File: config.mk
export PLATFORM = asap7
export DESIGN_NAME = card_reveal_ctrl
export DESIGN_NICKNAME = d
export VERILOG_FILES = /design/src/rtl/card_reveal_ctrl.sv
export SDC_FILE = /design/constraint.sdc
export NUM_CORES = 1
export LEC_CHECK = 0
export BUFFER_PORTS_ARGS = -buffer_cell BUFx2_ASAP7_75t_R
export CELL_PAD_IN_SITES_DETAIL_PLACEMENT = 2
export CELL_PAD_IN_SITES_GLOBAL_PLACEMENT = 2
export CORE_MARGIN = 0.75
export CORE_UTILIZATION = 38
export CORNER = BC
export DETAILED_ROUTE_END_ITERATION = 6
export PLACE_DENSITY_LB_ADDON = 0.12
export SLEW_MARGIN = 25
export SYNTH_ARGS = -nofsm -noshare
export SYNTH_HDL_FRONTEND = slang
export SYNTH_SLANG_ARGS = --single-unit
File: constraint.sdc
# times in ps, capacitances in fF
create_clock -name clk -period 860 [get_ports clk]
set_input_delay 129 -clock clk [delete_from_list [all_inputs] [get_ports clk]]
set_output_delay 129 -clock clk [all_outputs]
set_load 1 [all_outputs]
File: src/rtl/card_reveal_ctrl.sv
// card_reveal_ctrl: turn controller for the 16-card memory-pairs game.
// Accepts card selections, shows the chosen cards, compares each pair,
// locks matches and holds mismatches visible for SHOW_CYCLES before
// flipping them back.
// Optional feature macro: CARD_ATTEMPT_COUNT_EN adds the 8-bit saturating
// `attempts` output, which counts compares since the last reset.
module card_reveal_ctrl #(
  parameter int N_CARDS     = 16,
  parameter int SHOW_CYCLES = 25_000_000
) (
  input  logic                   clk,
  input  logic                   rst,
  input  logic                   sel_valid,
  input  logic [3:0]             sel_idx,
  input  logic [4*N_CARDS-1:0]   board_values,
  output logic [N_CARDS-1:0]     face_up,
  output logic [N_CARDS-1:0]     matched,
  output logic [7:0]             selected1,
  output logic [7:0]             selected2,
  output logic                   par,
  output logic                   match_pulse,
  output logic                   mismatch_pulse,
  output logic                   busy,
  output logic [3:0]             pairs_found,
`ifdef CARD_ATTEMPT_COUNT_EN
  output logic [7:0]             attempts,
`endif
  output logic                   game_done
);

  typedef enum logic [2:0] {
    ST_IDLE = 3'd0,
    ST_ONE  = 3'd1,
    ST_CMP  = 3'd2,
    ST_SHOW = 3'd3,
    ST_DONE = 3'd4
  } state_t;

  // Counter reload: the SHOW state lasts exactly SHOW_CYCLES cycles.
  localparam logic [25:0] SHOW_LOAD = 26'(SHOW_CYCLES - 1);

  state_t               state_q, state_d;
  logic [25:0]          cnt_q, cnt_d;
  logic [N_CARDS-1:0]   face_up_q, face_up_d;
  logic [N_CARDS-1:0]   matched_q, matched_d;
  logic [7:0]           sel1_q, sel1_d;
  logic [7:0]           sel2_q, sel2_d;
  logic                 par_q, par_d;
  logic                 match_pulse_q, match_pulse_d;
  logic                 mismatch_pulse_q, mismatch_pulse_d;
  logic                 busy_q, busy_d;
  logic [3:0]           pairs_q, pairs_d;
  logic                 done_q, done_d;
  logic                 sel_ok;
  logic [3:0]           sym1, sym2;
`ifdef CARD_ATTEMPT_COUNT_EN
  logic [7:0]           attempts_q, attempts_d;
`endif

  // Next-state and next-output computation for the reveal sequence.
  always_comb begin
    state_d          = state_q;
    cnt_d            = cnt_q;
    face_up_d        = face_up_q;
    matched_d        = matched_q;
    sel1_d           = sel1_q;
    sel2_d           = sel2_q;
    par_d            = par_q;
    match_pulse_d    = 1'b0;
    mismatch_pulse_d = 1'b0;
    pairs_d          = pairs_q;
    done_d           = done_q;
`ifdef CARD_ATTEMPT_COUNT_EN
    attempts_d       = attempts_q;
`endif
    // A card can be picked only while it is hidden and not yet locked.
    sel_ok = sel_valid && !face_up_q[sel_idx] && !matched_q[sel_idx];
    sym1   = board_values[{sel1_q[3:0], 2'b00} +: 4];
    sym2   = board_values[{sel2_q[3:0], 2'b00} +: 4];

    case (state_q)
      ST_IDLE: begin
        if (sel_ok) begin
          face_up_d[sel_idx] = 1'b1;
          sel1_d             = {4'h0, sel_idx};
          sel2_d             = 8'hFF;
          state_d            = ST_ONE;
        end else begin
          state_d = ST_IDLE;
        end
      end
      ST_ONE: begin
        if (sel_ok) begin
          face_up_d[sel_idx] = 1'b1;
          sel2_d             = {4'h0, sel_idx};
          state_d            = ST_CMP;
        end else begin
          state_d = ST_ONE;
        end
      end
      ST_CMP: begin
`ifdef CARD_ATTEMPT_COUNT_EN
        if (attempts_q != 8'hFF) begin
          attempts_d = attempts_q + 8'd1;
        end else begin
          attempts_d = attempts_q;
        end
`endif
        if (sym1 == sym2) begin
          matched_d[sel1_q[3:0]] = 1'b1;
          matched_d[sel2_q[3:0]] = 1'b1;
          match_pulse_d          = 1'b1;
          if (pairs_q < 4'd8) begin
            pairs_d = pairs_q + 4'd1;
          end else begin
            pairs_d = pairs_q;
          end
          if (pairs_q == 4'd7) begin
            done_d  = 1'b1;
            state_d = ST_DONE;
          end else begin
            state_d = ST_IDLE;
          end
        end else begin
          mismatch_pulse_d = 1'b1;
          par_d            = 1'b1;
          cnt_d            = SHOW_LOAD;
          state_d          = ST_SHOW;
        end
      end
      ST_SHOW: begin
        if (cnt_q == 26'd0) begin
          face_up_d[sel1_q[3:0]] = 1'b0;
          face_up_d[sel2_q[3:0]] = 1'b0;
          par_d                  = 1'b0;
          state_d                = ST_IDLE;
        end else begin
          cnt_d = cnt_q - 26'd1;
        end
      end
      ST_DONE: begin
        done_d  = 1'b1;
        state_d = ST_DONE;
      end
      default: begin
        state_d = ST_IDLE;
      end
    endcase

    busy_d = (state_d == ST_CMP) || (state_d == ST_SHOW);
  end

  // State and output registers with synchronous reset.
  always_ff @(posedge clk) begin
    if (rst) begin
      state_q          <= ST_IDLE;
      cnt_q            <= 26'd0;
      face_up_q        <= '0;
      matched_q        <= '0;
      sel1_q           <= 8'hFF;
      sel2_q           <= 8'hFF;
      par_q            <= 1'b0;
      match_pulse_q    <= 1'b0;
      mismatch_pulse_q <= 1'b0;
      busy_q           <= 1'b0;
      pairs_q          <= 4'd0;
      done_q           <= 1'b0;
`ifdef CARD_ATTEMPT_COUNT_EN
      attempts_q       <= 8'd0;
`endif
    end else begin
      state_q          <= state_d;
      cnt_q            <= cnt_d;
      face_up_q        <= face_up_d;
      matched_q        <= matched_d;
      sel1_q           <= sel1_d;
      sel2_q           <= sel2_d;
      par_q            <= par_d;
      match_pulse_q    <= match_pulse_d;
      mismatch_pulse_q <= mismatch_pulse_d;
      busy_q           <= busy_d;
      pairs_q          <= pairs_d;
      done_q           <= done_d;
`ifdef CARD_ATTEMPT_COUNT_EN
      attempts_q       <= attempts_d;
`endif
    end
  end

  assign face_up        = face_up_q;
  assign matched        = matched_q;
  assign selected1      = sel1_q;
  assign selected2      = sel2_q;
  assign par            = par_q;
  assign match_pulse    = match_pulse_q;
  assign mismatch_pulse = mismatch_pulse_q;
  assign busy           = busy_q;
  assign pairs_found    = pairs_q;
  assign game_done      = done_q;
`ifdef CARD_ATTEMPT_COUNT_EN
  assign attempts       = attempts_q;
`endif

endmodule
==> key figures <==
Global routing
  • Largest net degree at the start of global routing: 75
  • Total track usage: 10.8%
  • Vias in the first global route: about 7300
  • First-pass GRT wire length: ~3.8 mm
  • GR Overflow Total: 0

CTS
  • Reg clk slew, reported paths: approximately 23 ps
  • Root buffer cell: BUFx4
  • Number of clock sinks: between 70 and 80
  • CTS H-tree depth: 3
  • Postcts setup bufs: 0
  • CTS tree: built
  • Hold_buf cts: 0
  • Bufs on Longest Clock Path: 2
  • CTS Buf Count: 9
  • Post-cts resize count: 0
  • Worst-Skew Late Latency: 51 ps

Pwr
  • Combinational Power Share: around two fifths
  • Internal Pwr Total: 306 uW
  • Switch Pwr: ~190 uW
  • Leakage Power: between 0.06 and 0.07 uW
  • Flop pwr share: 35.4%
  • Cell Pwr Density: 5180 mW/mm^2
  • Clk pwr share: about 23%
  • Sw frac: 38.7%
  • Worst vdd ir: 1.53 mV

STA
  • Skew final: ~4.4 ps
  • Max Slew Vio Count: 0
  • RSZ-0062 raised after global routing: false
  • Relative slew slack: 28.0%
  • Fin crit share: around 46%
  • Setup TNS Final: 0 ps
  • Tmin final: 400 ps
  • Fmax achieved: 2500 MHz
  • Final hold violation count: 0
  • Final setup violation count: 0
  • Slew @ Worst Pin: 230 ps

Floorplanning
  • I/O pin cnt: 128
  • Die H: 16.6 um
  • Chip Width: 16.6 um
  • Initial Util: 38.7%
  • Floorplan row count: 55
  • Die area: 275 sq um
  • Core area: 223 sq um

Synth
  • Predominant post-synthesis flop cell: DFFHQNx1
  • Distinct cells, synth: 33
  • Xor and xnor area share after synthesis: 1.86%
  • Yosys Warn Count: 1
  • Compound-Gate Fraction of Synth Area: 30.4%
  • Adder-cell area share of the yosys netlist: 0%
  • Largest family of logic cells by synthesized area: compound AO/OA/AOI/OAI gates
  • Post-Synthesis Cells: 764
  • Netlist Area Pre-Place: 86.3 sq um
  • Synth top area share: 26.7%
  • Synth Register Bits: 79
  • Area leader, netlist: DFFHQNx1
  • Post-synthesis simple-gate area fraction: 28.3%
  • Synth async-reset ratio: 0%
  • Synth top area cells: DFFHQNx1 27%, OA211x2 11%, NAND2x1 9.7%
  • Syn nets: between 800 and 900
  • Avg Inst Size Synth: roughly 0.11 sq um
  • Register area share after synthesis: around a quarter

Setup path
  • Crit path max fanout: 26
  • Worst EP arrival: between 400 and 500 ps
  • CP endpoint kind: register
  • Crit path required time: slightly above 900 ps
  • Critical path class: reg2reg
  • Reg-to-reg setup timing slack: 460 ps
  • Startpoint class of the critical path: register

Placement
  • Cells after DPL: 942
  • I/O Buffers: 127
  • Final GP Congestion: approximately 0.55
  • DP HPWL: 1.85 mm

Layout
  • Net count, final: 916
  • Finished Layout Cells: 960
  • Area grow syn2layout: 11.8%
  • Share of layout cells above drive strength 1: 37.4%
  • Ant diodes: 0
  • Fill count: about 1500

Detailed routing
  • DR WL/cell: 2.60 um
  • Iteration-0 DRC Markers: 233
  • DRC viols: 0
  • Post-DRT Antenna Nets: 0
  • Vias post-DR: approximately 7500
  • Via density: approximately 7.8
  • Pre-antenna DRT Iters: 4
  • Final Routed Wirelength: 2.49 mm

Min path
  • Min-Delay Path Class: reg2reg

Run status
  • Status: completed

Job
  • Max-Cap Viols: 0
## final timing paths
path | start | cells past startpoint | end
worst max-delay path | selected2[0] | 8 | cnt_q[21]
worst min-delay path | cnt_q[25] | 1 | cnt_q[25]
worst max register to register | selected2[0] | 8 | cnt_q[21]
worst min register to register | cnt_q[25] | 1 | cnt_q[25]
## power groups by stage
| stage | Combinational (uW) | Clock [uW] | Sequential (uW) |
|---|---|---|---|
| 2_1_floorplan | 190 | 0 | 171 |
| 5_1_grt | 217 | 119 | 178 |
| 4_1_cts | 206 | 115 | 179 |
| 6_report | 208 | 114 | 177 |
| 3_5_place_dp | 205 | 0 | 184 |
| 3_3_place_gp | 202 | 0 | 184 |
## sequential cells by signal (all words and copies together) (netlist names)
signal,cells
mismatch_pulse,1
par,1
state_q,3
selected2,5
match_pulse,1
face_up,16
pairs_found,4
cnt_q,26
selected1,5
game_done,1
matched,16
## worst max-delay path, stage by stage (launching register included)
cell and delay (ps):
DFFHQNx1 96, INVx2 53, OA211x2 49, OA33x2 29, AND3x1 17, XOR2x2 22, OR4x2 42, AO21x1 46
AO32x1 37
## cells by family after synthesis
| logic type | after synthesis |
|---|---|
| AO/OA/AOI/OAI | 221 |
| XOR/XNOR | 10 |
| buffers and inverters | 182 |
| flip-flops | 79 |
| AND/OR/NAND/NOR | 272 |
## Yosys cell counts (5+ instances only)
cell type and n:
OA21x2 34, XNOR2x2 6, OR4x1 14, OA211x2 83
AO21x1 32, INVx1 120, AOI21x1 13, AND2x2 24
BUFx2 46, NAND2x1 96, OR2x2 5, OAI21x1 10
DFFHQNx1 79, BUFx6f 5, AOI221x1 15, AND4x1 13
NOR2x1 18, BUFx3 5, AND3x1 41, AO32x1 19
OA33x2 8, OR3x1 52
## through the flow
step / setup WS (ps) / area (sq um) / utilization (%) / power (uW) / hold slack, ps
2_1_floorplan: 507 / 86.3 / - / 361 / 35.1
3_3_place_gp: 432 / 93.3 / 41.9 / 386 / 36.2
3_5_place_dp: 426 / 93.3 / 41.9 / 389 / 36.8
4_1_cts: 460 / 95.9 / 43.0 / 500 / 37.5
5_1_grt: 447 / 96.5 / 43.3 / 514 / 39.6
6_report: 460 / 96.5 / 43.3 / 500 / 37.7
## per-layer routing
layer / up-vias / GRT usage [%] / routed length, um
M2: 4192 / 25.1 / 1050
M5: 0 / 2.68 / 69
M6: 0 / 0 / 0
M7: - / 0 / 0
M1: 2848 / - / -
M4: 85 / 1.89 / 137
M3: 340 / 22.3 / 1240
## area by class of cell
type	instances	area (sq um)	share of cell area [%]
inverter	122	5.37	5.56
tap	110	3.21	3.32
multi-input combinational	503	52.3	54.2
clock inverter	6	1.20	1.24
clock buffer	10	1.36	1.41
sequential	79	23.1	23.9
timing repair buffer	130	9.99	10.3
## cells in the final DEF, fill, tap and decap left out, types with 14 or more instances in the layout
| cell type | count |
|---|---|
| AO32x1 | 19 |
| AND3x1 | 41 |
| OA21x2 | 34 |
| NAND2x1 | 96 |
| AOI221x1 | 15 |
| AO21x1 | 32 |
| BUFx2 | 127 |
| NOR2x1 | 18 |
| DFFHQNx1 | 77 |
| OR3x1 | 52 |
| OA211x2 | 83 |
| OR4x1 | 14 |
| INVx1 | 120 |
| AND2x2 | 24 |
Note: power is estimated with default switching activity, not from simulation.
